$ cat src/rtl/dmem_pkg.sv
// dmem_pkg: shared types and lane helpers for the byte-lane data memory.
package dmem_pkg;
    typedef enum logic [1:0] {SZ_B, SZ_H, SZ_W, SZ_ILL} mem_size_e;
    typedef enum logic {INIT, RUN} dmem_state_e;

    function automatic logic [3:0] byte_en(mem_size_e size, logic [1:0] off);
        return size == SZ_B ? 4'b0001 << off :
               size == SZ_H ? 4'b0011 << off :
               size == SZ_W ? 4'b1111 : 4'b0000;
    endfunction

    // Word loads are always aligned, so the raw word is returned unshifted.
    function automatic logic [31:0] load_ext(mem_size_e size, logic [1:0] off, logic uns, logic [31:0] word);
        logic [31:0] s;
        s = word >> {off, 3'b000};
        return size == SZ_B ? {{24{~uns & s[7]}}, s[7:0]} :
               size == SZ_H ? {{16{~uns & s[15]}}, s[15:0]} :
               size == SZ_W ? word : 32'h0;
    endfunction
endpackage

$ cat src/rtl/dmem_lane_align.sv
// dmem_lane_align: byte enables, store lane shift, load extraction and alignment check.
module dmem_lane_align
    import dmem_pkg::*;
(
    input  logic [1:0]  size,
    input  logic [1:0]  offset,
    input  logic        is_unsigned,
    input  logic [31:0] wdata,
    input  logic [31:0] raw,
    output logic [3:0]  be,
    output logic [31:0] wdata_sh,
    output logic [31:0] rdata,
    output logic        misalign
);
    mem_size_e sz;

    always_comb begin
        sz       = mem_size_e'(size);
        be       = byte_en(sz, offset);
        wdata_sh = wdata << {offset, 3'b000};
        rdata    = load_ext(sz, offset, is_unsigned, raw);
        misalign = (sz == SZ_H && offset[0]) || (sz == SZ_W && offset != 2'd0) || sz == SZ_ILL;
    end
endmodule

$ cat src/rtl/data_memory_bytelane.sv
// data_memory_bytelane: byte-addressable data memory with sized loads/stores,
// error reporting, one-cycle registered response and a post-reset clear sweep.
module data_memory_bytelane
    import dmem_pkg::*;
#(
    parameter int          ADDR_W      = 7,
    parameter int          DEPTH_WORDS = 32,
    parameter int          INIT_CLEAR  = 1,
    parameter logic [31:0] RESET_RDATA = 32'hDEADBEEF
) (
    input  logic              clk,
    input  logic              rst,
    input  logic              req_valid,
    output logic              req_ready,
    input  logic              req_we,
    input  logic [ADDR_W-1:0] req_addr,
    input  logic [1:0]        req_size,
    input  logic              req_unsigned,
    input  logic [31:0]       req_wdata,
    output logic              rsp_valid,
    output logic [31:0]       rsp_rdata,
    output logic              rsp_err,
    output logic              init_done
);
    localparam int IDX_W = DEPTH_WORDS > 1 ? $clog2(DEPTH_WORDS) : 1;
    localparam logic [IDX_W-1:0] LAST = IDX_W'(DEPTH_WORDS - 1);

    logic [31:0]       mem [DEPTH_WORDS];
    dmem_state_e       state, state_nx;
    logic [IDX_W-1:0]  cnt, ridx;
    logic [ADDR_W-3:0] idx;
    logic [3:0]        be;
    logic [31:0]       wdata_sh, ld;
    logic              misalign, err, accept, wr;

    assign idx    = req_addr[ADDR_W-1:2];
    assign ridx   = idx[IDX_W-1:0];
    assign accept = req_valid && req_ready;
    assign err    = misalign || 32'(idx) >= 32'(DEPTH_WORDS);
    assign wr     = accept && req_we && !err;

    dmem_lane_align u_align (
        .size        (req_size),
        .offset      (req_addr[1:0]),
        .is_unsigned (req_unsigned),
        .wdata       (req_wdata),
        .raw         (mem[ridx]),
        .be          (be),
        .wdata_sh    (wdata_sh),
        .rdata       (ld),
        .misalign    (misalign)
    );

    always_ff @(posedge clk) begin
        if (rst) begin
            state <= INIT;
            cnt   <= '0;
        end else begin
            state <= state_nx;
            if (state == INIT) cnt <= cnt + 1'b1;
        end
    end

    always_comb begin
        state_nx = state == INIT && (INIT_CLEAR == 0 || cnt == LAST) ? RUN : state;
    end

    always_comb begin
        req_ready = state == RUN;
        init_done = state == RUN;
    end

    // Storage is never reset; the sweep zeroes it instead.
    always_ff @(posedge clk) begin
        if (!rst) begin
            if (state == INIT && INIT_CLEAR != 0) mem[cnt] <= '0;
            else if (wr)
                for (int i = 0; i < 4; i++)
                    if (be[i]) mem[ridx][8*i +: 8] <= wdata_sh[8*i +: 8];
        end
    end

    always_ff @(posedge clk) begin
        if (rst) begin
            rsp_valid <= 1'b0;
            rsp_err   <= 1'b0;
            rsp_rdata <= RESET_RDATA;
        end else begin
            rsp_valid <= accept;
            rsp_err   <= accept && err;
            if (accept) rsp_rdata <= err || req_we ? 32'h0 : ld;
        end
    end
endmodule

$ cat config.mk
export PLATFORM = ihp-sg13g2
export DESIGN_NAME = data_memory_bytelane
export DESIGN_NICKNAME = d
export VERILOG_FILES = /design/src/rtl/dmem_pkg.sv /design/src/rtl/dmem_lane_align.sv /design/src/rtl/data_memory_bytelane.sv
export SDC_FILE = /design/constraint.sdc
export NUM_CORES = 1
export LEC_CHECK = 0
export ABC_CLOCK_PERIOD_IN_PS = 2400
export BUFFER_PORTS_ARGS = -buffer_cell sg13g2_buf_2
export CELL_PAD_IN_SITES_DETAIL_PLACEMENT = 0
export CELL_PAD_IN_SITES_GLOBAL_PLACEMENT = 1
export CORE_ASPECT_RATIO = 1.2
export CORE_MARGIN = 18
export CORE_UTILIZATION = 45
export CTS_BUF_LIST = sg13g2_buf_4 sg13g2_buf_8
export DETAILED_ROUTE_END_ITERATION = 10
export GPL_TIMING_DRIVEN = 0
export PLACE_DENSITY_LB_ADDON = 0.05
export SLEW_MARGIN = 25
export SYNTH_ARGS = -nofsm -noshare
export SYNTH_HDL_FRONTEND = slang
export SYNTH_SLANG_ARGS = --single-unit
$ cat constraint.sdc
create_clock -name clk -period 2.4 [get_ports clk]
set_input_delay 0.12 -clock clk [delete_from_list [all_inputs] [get_ports clk]]
set_output_delay 0.12 -clock clk [all_outputs]
set_load 0.03 [all_outputs]
# Word-level counts from Yosys, hierarchy flattened
# Memories as Yosys holds them, arrays and structs flattened.
# Index checks and enable logic that the tools add are counted.
# word_totals
output_inout_bits	36
word_cells	66
input_bits	46
ramBits	1024
memories	1
regBits	40
# mem_list
memory	words	word_bits	rd	rd_ports_with_merged_regs	write_ports	line_no	rtl
mem	32	32	1	0	1	data_memory_bytelane.sv:28	logic [31:0] mem [DEPTH_WORDS];
# classes
n_eq_ne	4
n_reduce_logical	14
n_shift	4
bitwise_logic	4
muxes	33
add_sub_neg	1
# op_table
op	n
$mux 32	5
$reduce_or 32->1	1
$shl 32x5->32	1
$shr 32x5->16	1
$mux 1	23
$mux 4	4
$logic_and 1x1->1	7
$add 5x1->5 const B	1
$eq 5x5->1 const B	1
$mux 5	1
$eq 2x2->1 const B	2
$shl 1x2->4 const A	1
$shl 2x2->4 const A	1
$logic_or 1x1->1	3
$and 1x1->1	2
$eq 2x1->1 const B	1
$logic_not 2->1	1
$not 1->1	2
$reduce_bool 2->1	1
$logic_not 1->1	1

# Logic depth before layout (Yosys ltp)
# Gate-level depths: netlist (run 1).
# depth
word_depth	12
mapped_depth	16
mapped_depth_nobuf	8

# Modules after synthesis
# Synthesis (run 1) repeated with hierarchy kept, for this count alone.
# unflattened
hier_cells	3560
area_unflattened_um2	95402.2
# modules_own_cells
module	instances	area_each_um2	seq_area_each_um2	cells_each
data_memory_bytelane	1	93129.4	52124.1	3352
dmem_lane_align	1	2272.8	0.0	208

# Worst setup path after synthesis (run 1)
# No wires, ideal clock.
# synth_path
path_type	input-to-reg
start	input req_addr[4]
end	register rsp_rdata[2]
required_ns	2.275
stages	12
slack_ns	0.780
setup_ns	0.125
t_arrival_ns	1.495
n_path_buf	7
cell_sequence	buf_16 buf_16 buf_16 buf_16 buf_16 buf_8 buf_4 mux4_1 mux4_1 mux2_1 a221oi_1 o21ai_1
# synth_via
elab_chain_cells	5
word_cells_on_any_way	6
cone_classes	shift (1); mux (4); memory (1)
# synth_lines
item	line_no	rtl
from (decl)	data_memory_bytelane.sv:16	input logic [ADDR_W-1:0] req_addr,
$mem_v2 32x32 (*)	--	
$shr 32x5->16 / $mux 32 (equally long branches)	dmem_pkg.sv:15, dmem_pkg.sv:18	
$mux 32	dmem_pkg.sv:17	size == SZ_H ? {{16{~uns & s[15]}}, s[15:0]} :
$mux 32 (*)	dmem_pkg.sv:16	return size == SZ_B ? {{24{~uns & s[7]}}, s[7:0]} :
$mux 32 (*)	data_memory_bytelane.sv:91	if (accept) rsp_rdata <= err || req_we ? 32'h0 : ld;
to (signal assigned)	data_memory_bytelane.sv:91	
to (decl)	data_memory_bytelane.sv:21	output logic [31:0] rsp_rdata,
# Mark *: on every way between the ends. The rest lies on a longest branch, timed or not.
# A chain may end at the register's enable or synchronous reset.

# Worst setup path in the final report (run 1)
# layout_path
start	input req_addr[6]
end	register rsp_rdata[10]
# layout_via
elab_chain_cells	5
word_cells_on_any_way	7
cone_classes	shift (1); mux (4); bitwise (1); memory (1)
# layout_lines
item	line_no
$mem_v2 32x32 (*)	--
$shr 32x5->16 / $mux 32 (equally long branches)	dmem_pkg.sv:15, dmem_pkg.sv:18
$mux 32 / $and 1x1->1 (equally long branches)	dmem_pkg.sv:17, dmem_pkg.sv:16
$mux 32 (*)	dmem_pkg.sv:16
$mux 32 (*)	data_memory_bytelane.sv:91
# Marked as above.

==> results of run 1 <==
[repair_timing]
item / in CTS / in global routing
hold buffers: 7 / 0
gates resized for setup: 173 / 30
gates cloned: 0 / 0
pin swaps: 17 / 9
endpoints found under the setup margin: 827 / 401
setup buffers: 13 / 6
endpoints found under the hold margin: 19 / 0
[synthesized netlist by cell type (all sizes together) (32+ instances only)]
master / number / area (um2)
mux2: 1111 / 20200
dfrbpq: 1064 / 52100
buf: 446 / 6910
mux4: 271 / 10300
nand2: 84 / 679
nand3: 82 / 744
o21ai: 79 / 717
or2: 68 / 617
nor2: 66 / 490
nand2b: 51 / 463
a221oi: 39 / 566
a22oi: 38 / 412
a21oi: 32 / 296
[through the flow]
stage	setup TNS, ns	cells	utilization	cell area (um2)	setup WS, ns
after floorplan	0	4605	-	103000	0.780
after detailed placement	-903.03	4912	0.500	106000	-3.13
after CTS	-0.000580	5124	0.526	111000	-0.000580
final	0	5129	0.526	111000	0.00981
after global routing	0	5129	0.526	111000	0.00526
after global placement	-1.56	4677	0.492	104000	-0.276
[worst max path at each step]
stage,from,endpoint,slack [ns],depth (start not counted)
after floorplan,req_addr[4],rsp_rdata[2]$_SDFFE_PP1P_,0.78,12
after global placement,req_addr[6],rsp_rdata[12]$_SDFFE_PP1P_,-0.28,9
after detailed placement,req_addr[4],rsp_rdata[5]$_SDFFE_PP1P_,-3.13,18
after CTS,req_addr[4],rsp_rdata[1]$_SDFFE_PP1P_,-0.0006,19
after global routing,req_addr[4],rsp_rdata[5]$_SDFFE_PP1P_,0.005,17
final,req_addr[6],rsp_rdata[10]$_SDFFE_PP1P_,0.01,12
[critical path, cell delays in order]
cell and delay, ns:
buf_2 0.10, buf_4 0.12, buf_1 0.18, buf_2 0.23
buf_4 0.24, buf_2 0.21, buf_2 0.27, buf_1 0.25
buf_2 0.28, mux2_2 0.29, a221oi_1 0.32, o21ai_1 0.11
[power breakdown]
group | total (W) | internal (W) | switching (W)
Combinational | 0.00203 | 0.000953 | 0.00107
Sequential | 0.0239 | 0.0239 | 0.00000192
Clock | 0.0106 | 0.00583 | 0.00481
Total | 0.0366 | 0.0307 | 0.00588
[state kept, by name, summed over array words and instances (netlist names)]
signal and cells:
mem 1024, rsp_rdata 32, cnt 5, init_done 1
rsp_err 1, rsp_valid 1
[final cells by class]
class / instances / area (um2) / share of cell area
multi-input combinational: 2012 / 36500 / 0.328
inverter: 19 / 120 / 0.00108
clock inverter: 3 / 29.0 / 0.000261
tie: 1064 / 7720 / 0.0694
sequential: 1064 / 52100 / 0.468
timing repair buffer: 333 / 3280 / 0.0295
clock buffer: 189 / 4460 / 0.0401
buffer: 445 / 7030 / 0.0631
[kinds of logic (layout without fill, tap and decap cells)]
family	after synthesis	count (layout)
DFF	1064	1064
muxes	1382	1382
xor gates and xnor gates	4	4
buffers and inverters	465	989
other	1	1064
and+or+nand+nor	432	432
AOI/OAI and AO/OA	194	194
[routing by layer]
metal / part of all wire / up-vias
Metal4: 0.035 / 14
Metal2: 0.52 / 15900
Metal5: 0.00078 / -
Metal1: - / 16200
Metal3: 0.44 / 762
==> metrics, run 1 <==
Metal2 wire length=133 mm; R2R depth=13; hold-critical path endpoint=mem[30][7]$_DFFE_PP_; Skew-Pair Late Insertion Delay=0.50 ns; Synth Instances=3,542; simple-gate portion of the synthesized area=0.0399; Fin Hold WS=0.106 ns; Reg2Reg Setup Slack=0.05 ns; FF+latch count, synth=1,064; largest family of logic cells by synthesized area=multiplexers; Pwr Density=329 nW/um2; Hold Fails Final Rpt=0; Netlist cell types=37; WHS Path Cells=4; chip height=541 um; GR peak layer=Metal2; largest net degree at the start of global routing=17; Max clock buf depth=4; initial antenna violation count=6; CP Launch Type=input port; DR pass1 iterations=5; DP Wirelength=197 mm; Metal4 routed WL=8.99 mm; RePlAce Congestion=0.484; RSZ-0062 raised after global routing=no; commonest cells after routing, fill and taps aside=mux2_1 (1,105), dfrbpq_1 (1,064), tiehi (1,064), buf_8 (301), mux4_1 (271); Worst-path clk slew=0.03 ns; DIE WIDTH=457 um; Worst-Margin Slew=0.919 ns; Metal3 WL post-DR=114 mm; Final Max Slew Viols=0; initial core utilization=0.452; Final min period=2.39 ns; WL final=256 mm; worst reg2reg startpoint=init_done$_SDFFE_PP0P_; arrival time at the worst endpoint=2.74 ns; mapped cell area=95,600 um2; compound-gate portion of the synthesized area=0.0216; Setup Skew=0.0257 ns; GR Util Metal3=0.212; fmax=418 MHz; top_reg_cell synth=dfrbpq_1; failing checks=fanout limit; register area share after synthesis=0.545; Max Cap Viol=0; syn_area_per_cell=27.0 um2; Core ar.=211,000 um2; TritonCTS clock tree=built; Metal4 Track Usage GR=0.00663; Nets=5,168; FF-to-FF End=mem[4][20]$_DFFE_PP_; CTS buffer count=183; # Taps=0; antenna-violating nets left=0; mux cell area share after synthesis=0.319; IO Pins=82; yosys warns=1; PortBufs=72; H-tree depth=5; Die Footprint=247,000 um2; Hold Crit Class=in2reg; # fillers=11,000; Worst EP required=2.75 ns; Crit. End Element=flip-flop; final setup violation count=0; # diodes=0; area grow syn2layout=16.4%; Tcrit/Tclk final=0.996; vias in the first global route=33,800; vias per cell=6.40; row cnt=133; Total GRT Usage=0.132; CTS Sinks=1,064; GRT overflow=0; critical hold path startpoint=req_wdata[7]; status=complete, but fails checks; P_leak=6990 nW; worst-path maximum fanout=8; Worst Setup Path Type=in2reg; Metal2 track demand over resource=0.317; Remaining DRCs=0; first-pass GRT wire length=342 mm; max-fanout violation count=1; total power=0.0366 W; 1st-iter DRT viols=2,066; maximum vdd ir drop=13,800 uV; post-synthesis xor/xnor area fraction=0.000607; share of layout cells above drive strength 1=0.159; Wirelength per Cell=49.9 um; Worst slew margin=0.633; DR vias=32,800; most common cell after layout, fill and taps aside=mux2_1; clock root cell=buf_8
Note: power is estimated with default switching activity, not from simulation.
==> run 2, diff against run 1 <==
--- a/config.mk
+++ b/config.mk
@@ -15,7 +15,7 @@
 export CTS_BUF_LIST = sg13g2_buf_4 sg13g2_buf_8
 export DETAILED_ROUTE_END_ITERATION = 10
 export GPL_TIMING_DRIVEN = 0
-export PLACE_DENSITY_LB_ADDON = 0.05
+export PLACE_DENSITY_LB_ADDON = 0.1
 export SLEW_MARGIN = 25
 export SYNTH_ARGS = -nofsm -noshare
 export SYNTH_HDL_FRONTEND = slang
==> run 2 against run 1 <==
  * The flow still finishes with violations (fanout limit)
  * Non-clock buffer count up 4
  * Largest power group unchanged
  * Utilization fell by 0.11 points
  * Count of clock-buffer cells in the layout is 2 lower
  * Sequential cell count unchanged
  * Maximum frequency rose by 1.5%
  * Worst hold slack improved by 0.028 ns
  * Via count down 0.11%
  * Combinational power is 2% higher
  * Clock power about the same
==> metrics, run 2 (same netlist as run 1, synthesis figures left out) <==
Worst-Margin Slew=0.786 ns (-0.133 ns); # fillers=11,000 (+0.091%); Hold Crit Class=in2reg; vias per cell=6.39 (-0.11%); Hold Fails Final Rpt=0 (unchanged); Tcrit/Tclk final=0.981 (-0.0148); Setup Skew=0.0241 ns (-0.00165 ns); Max clock buf depth=4 (unchanged); Max Cap Viol=0 (unchanged); Total GRT Usage=0.131 (about the same); max reg flops=1,024 (unchanged); DR pass1 iterations=5 (unchanged); Non-Filler Instances=5,129 (unchanged); status=complete, but fails checks; Skew-Pair Late Insertion Delay=0.49 ns (about the same); Worst slew margin=0.687 (+0.0531); 1st-iter DRT viols=2,310 (+12%); Worst-path clk slew=0.03 ns (about the same); Worst EP required=2.75 ns (about the same); IO Pins=82 (unchanged); arrival time at the worst endpoint=2.71 ns (-0.03 ns); chip height=541 um (unchanged); Remaining DRCs=0 (unchanged); Crit. End Element=flip-flop; DR vias=32,800 (-0.11%); Pwr Density=329 nW/um2 (about the same); # Taps=0 (unchanged); first-pass GRT wire length=341 mm (-0.26%); initial core utilization=0.452 (unchanged); DP Wirelength=197 mm (-0.23%); fmax=425 MHz (+1.5%); GRT overflow=0 (unchanged); Final Max Slew Viols=0 (unchanged); max-fanout violation count=1 (unchanged); P_leak=7010 nW (+0.16%); PortBufs=72 (unchanged); final core occ=0.525 (-0.00107); WHS Path Cells=4 (unchanged); area grow syn2layout=16.2%; row cnt=133 (unchanged); Top Registers=mem x1024, rsp_rdata x32, cnt x5; Worst Setup Path Type=in2reg; H-tree depth=5 (unchanged); most common cell after layout, fill and taps aside=mux2_1; Core ar.=211,000 um2 (unchanged); DIE WIDTH=457 um (unchanged); final setup violation count=0 (unchanged); failing checks=fanout limit; Nets=5,171 (+0.058%); RSZ-0062 raised after global routing=no; antenna-violating nets left=0 (unchanged); CP Launch Type=input port; RePlAce Congestion=0.476 (-1.6%); clock root cell=buf_8; TritonCTS clock tree=built; Wirelength per Cell=49.9 um (about the same); maximum vdd ir drop=5920 uV (-57%); Die Footprint=247,000 um2 (unchanged); commonest cells after routing, fill and taps aside=mux2_1 (1,108), dfrbpq_1 (1,064), tiehi (1,064), buf_8 (295), mux4_1 (271); largest net degree at the start of global routing=17 (unchanged); CTS buffer count=182 (-0.55%); initial antenna violation count=3 (-3); WL final=256 mm (about the same); register area=52,100 um2 (unchanged); Final min period=2.35 ns (-0.0356 ns); vias in the first global route=33,900 (+0.13%); R2R depth=15 (+2); CTS Sinks=1,064 (unchanged); worst-path maximum fanout=8 (unchanged); dpl cells=4,912 (unchanged); Largest Register=mem; share of layout cells above drive strength 1=0.155 (-0.00426); area of the multi-input gates=36,500 um2 (-0.14%)
[run 2: cell types whose count changed in the layout (fill, tap and decap cells not counted), moves of 2 or more]
cell and delta:
inv_1 -2, buf_8 -6, dlygate4sd3_1 +2, nor3_1 +7, buf_2 +2, buf_4 -7, nor3_2 -7, buf_1 +12
mux2_2 -3, mux2_1 +3
[run 2: power by group]
part | switching [W] | internal (W)
combinational | 0.00111 | 0.000960
clock | 0.00478 | 0.00575
sequential | 0.00000184 | 0.0239
[run 2: critical path, cell delays in order]
cell and delay (ns):
buf_2 0.11, buf_4 0.14, buf_1 0.18, buf_2 0.23, buf_4 0.25, buf_2 0.23
buf_2 0.27, buf_1 0.22, buf_2 0.26, mux4_1 0.19, mux2_1 0.20, a221oi_1 0.20
o21ai_1 0.08
[run 2: worst paths after layout]
kind	slack (ns)	to	startpoint
max	0.05	rsp_rdata[3]$_SDFFE_PP1P_	req_addr[6]
min	0.13	mem[7][1]$_DFFE_PP_	req_wdata[1]
max reg2reg	0.16	mem[12][13]$_DFFE_PP_	init_done$_SDFFE_PP0P_
min reg2reg	0.32	mem[28][10]$_DFFE_PP_	mem[28][10]$_DFFE_PP_
[run 2: final cells by class]
type,count,area share
Antenna cell,1,0.0000490
Multi-Input combinational cell,2012,0.328
Tie cell,1064,0.0695
Inverter,19,0.00108
Buffer,446,0.0626
Sequential cell,1064,0.469
Clock buffer,187,0.0397
Timing Repair Buffer,336,0.0293
[run 2: through the flow]
step | hold slack [ns] | setup TNS, ns | worst slack (ns) | cell area [um2] | power, W
floorplan | 0.233 | 0 | 0.780 | 103000 | 0.0255
global placement | 0.307 | -2.99 | -0.360 | 104000 | 0.0260
detailed placement | 0.308 | -621.46 | -2.79 | 106000 | 0.0262
CTS | 0.0521 | 0 | 0.000609 | 111000 | 0.0365
global route | 0.0489 | 0 | 0.000266 | 111000 | 0.0373
finish | 0.134 | 0 | 0.0454 | 111000 | 0.0365
[run 2: repair_timing]
item                                   in CTS  in global routing
hold buffers                                9                  0
setup buffers                              16                  4
gates resized for setup                   108                 41
pin swaps                                  14                  2
setup endpoints to repair                 535                372
endpoints found under the hold margin      21                  0
[run 2: layer usage]
metal | global-route usage | vias up | wire length [um]
Metal1 | - | 16200 | -
Metal2 | 0.313 | 15800 | 131000
Metal3 | 0.214 | 766 | 115000
Metal4 | 0.00833 | 22 | 10000
Metal5 | 0 | - | 194
==> run 3, diff against run 2 <==
--- a/config.mk
+++ b/config.mk
@@ -11,7 +11,7 @@
 export CELL_PAD_IN_SITES_GLOBAL_PLACEMENT = 1
 export CORE_ASPECT_RATIO = 1.2
 export CORE_MARGIN = 18
-export CORE_UTILIZATION = 45
+export CORE_UTILIZATION = 44
 export CTS_BUF_LIST = sg13g2_buf_4 sg13g2_buf_8
 export DETAILED_ROUTE_END_ITERATION = 10
 export GPL_TIMING_DRIVEN = 0
==> run 3 against run 2 <==
  * The flow finishes with violations (fanout limit, setup timing)
  * Die area increased by 2.1%
  * Clock power about the same
  * Routed wire length increased by 1.2%
  * Maximum frequency decreased by 2.7%
  * Total power increased by 0.40%
  * Final area about the same
  * Critical path depth increased by 6
  * Sequential cell count unchanged
  * Combinational power about the same
  * Utilization decreased by 0.87 points
  * Sequential share of layout area about the same
  * Highest routed layer unchanged
==> metrics, run 3 (same netlist as run 1, synthesis figures left out) <==
critical hold path startpoint=req_wdata[4]; Worst Path Buf+Inv=12 (+3); Worst EP required=2.76 ns (about the same); Largest Register=mem; Max Cap Viol=0 (unchanged); status=complete, but fails checks; RSZ-0062 raised after global routing=no; most common cell after layout, fill and taps aside=mux2_1; WHS Path Cells=4 (unchanged); total power=0.0367 W (+0.40%); RePlAce Congestion=0.491 (+3.2%); vias in the first global route=34,000 (+0.23%); # diodes=0 (-1); P_leak=7230 nW (+3.3%); worst path cell trace=buf_8 -> buf_16 -> buf_4 -> buf_8 -> buf_4 -> buf_8 -> buf_4 -> buf_8 -> buf_4 -> buf_8 -> buf_4 -> nand2_1 -> nand3_1 -> nand4_1 -> buf_4 -> mux2_1 -> o21ai_1 -> a22oi_1 -> o21ai_1; commonest cells after routing, fill and taps aside=mux2_1 (1,107), dfrbpq_1 (1,064), tiehi (1,064), buf_8 (295), mux4_1 (271); worst-path maximum fanout=8 (unchanged); CP max stage cell=buf_4; Worst slew margin=0.582 (-0.105); WL final=259 mm (+1.2%); vias per cell=6.44 (+0.71%); max-fanout violation count=1 (unchanged); share of layout cells above drive strength 1=0.156 (+0.00102); H-tree depth=5 (unchanged); Crit. End Element=flip-flop; max reg flops=1,024 (unchanged); Worst path most repeated cell=buf_4; initial core utilization=0.444 (-0.00794); clock root cell=buf_8; dpl cells=4,912 (unchanged); antenna-violating nets left=0 (unchanged); Hold Crit Class=in2reg; Remaining DRCs=0 (unchanged); Worst-Margin Slew=1.05 ns (+0.262 ns); Skew-Pair Late Insertion Delay=0.50 ns (about the same); CTS buffer count=183 (+0.55%); DP Wirelength=198 mm (+0.74%); Total GRT Usage=0.131 (-0.000642); Hold Fails Final Rpt=0 (unchanged); Wirelength per Cell=50.5 um (+1.1%); initial antenna violation count=5 (+2); 1st-iter DRT viols=2,122 (-8.1%); Worst Setup Path Type=in2reg; max layer used=Metal5; IO Pins=82 (unchanged); # Taps=0 (unchanged); Metal4 routed WL=9.02 mm (-10%); DR vias=33,000 (+0.78%); Metal3 WL post-DR=117 mm (+1.7%); TritonCTS clock tree=built; Final min period=2.42 ns (+0.0650 ns); Core ar.=215,000 um2 (+1.8%); area grow syn2layout=16.3% (about the same); chip height=547 um (+1.1%); Setup Skew=0.0225 ns (-0.00152 ns); Reg2Reg Setup Slack=0.14 ns (-0.02 ns); R2R depth=14 (-1); Worst Setup SP=req_addr[2]; first-pass GRT wire length=345 mm (+1.1%); CP max stage delay=0.21 ns (-0.06 ns); Final WS setup=-0.0196 ns (-0.0650 ns); hold-critical path endpoint=mem[6][4]$_DFFE_PP_; Pwr Density=330 nW/um2 (+0.30%); worst reg2reg startpoint=init_done$_SDFFE_PP0P_; Tcrit/Tclk final=1.01 (+0.0271); Top Registers=mem x1024, rsp_rdata x32, cnt x5; CTS Sinks=1,064 (unchanged); Metal2 wire length=133 mm (+1.2%); fmax=413 MHz (-2.7%); Non-Filler Instances=5,133 (+0.078%); arrival time at the worst endpoint=2.78 ns (+0.07 ns); GRT overflow=0 (unchanged); PortBufs=72 (unchanged); Die Footprint=252,000 um2 (+2.1%); Nets=5,172 (+0.019%); DIE WIDTH=461 um (+1.0%); failing checks=fanout limit, setup timing; FF-to-FF End=mem[9][11]$_DFFE_PP_; DR pass1 iterations=5 (unchanged); final core occ=0.517 (-0.00872); final setup violation count=1 (+1); Worst-path clk slew=0.03 ns (about the same); CP top delay family=buffers and inverters; CP Launch Type=input port; largest net degree at the start of global routing=17 (unchanged); Max clock buf depth=4 (unchanged); row cnt=134 (+0.75%); maximum vdd ir drop=6300 uV (+6.4%); Final Max Slew Viols=0 (unchanged)
==> run 3: timing repair <==
action,in CTS,in global routing
pin swaps,13,1
setup buffers,20,0
endpoints found under the hold margin,20,1
hold buffers,8,1
gates resized for setup,136,29
cloned,0,0
setup endpoints to repair,698,372
==> run 3: per-layer routing <==
metal   up-vias  global-route usage
Metal4       25             0.00526
Metal3      777               0.213
Metal1    16200                   -
Metal2    16100               0.314
Metal5        -             0.00118
==> run 3: worst max path at each step <==
stage / end / cells after the start
3_5_place_dp: rsp_rdata[6]$_SDFFE_PP1P_ / 18
4_1_cts: rsp_rdata[14]$_SDFFE_PP0P_ / 16
3_3_place_gp: rsp_rdata[4]$_SDFFE_PP0P_ / 9
6_report: rsp_rdata[1]$_SDFFE_PP1P_ / 19
2_1_floorplan: rsp_rdata[2]$_SDFFE_PP1P_ / 12
5_1_grt: rsp_rdata[3]$_SDFFE_PP1P_ / 13
==> run 3: worst register-to-register path, delay by kind of cell, from the launching register on <==
family | cells | stage delay, ns
muxes | 1 | 0.16
DFF | 1 | 0.21
and+or+nand+nor | 4 | 0.46
buffers and inverters | 8 | 1.05
AOI/OAI and AO/OA | 1 | 0.24
==> run 3: final cells by class <==
cell class                 instances  area, um2
fill                           11400     104000
sequential                      1064      52100
multi-input combinational       2012      36500
tie                             1064       7720
buffer                           446       6950
clock buffer                     189       4460
timing repair buffer             336       3280
inverter                          19        120
clock inverter                     3       29.0
==> run 3: where the power goes <==
part / internal (W) / switching [W] / total (W)
clock network: 0.00583 / 0.00484 / 0.0107
registers: 0.0239 / 0.00000192 / 0.0239
logic: 0.000957 / 0.00112 / 0.00208
total: 0.0307 / 0.00597 / 0.0367
==> run 3: per-stage QoR <==
step	hold slack [ns]	setup WS (ns)	instance area, um2	TNS (ns)
detailed placement	0.309	-3.08	106000	-1041.74
global placement	0.307	-0.432	104000	-3.49
finish	0.123	-0.0196	111000	-0.0196
global route	0.0104	0.00342	111000	0
CTS	0.0212	0.00135	111000	0
floorplan	0.233	0.780	103000	0
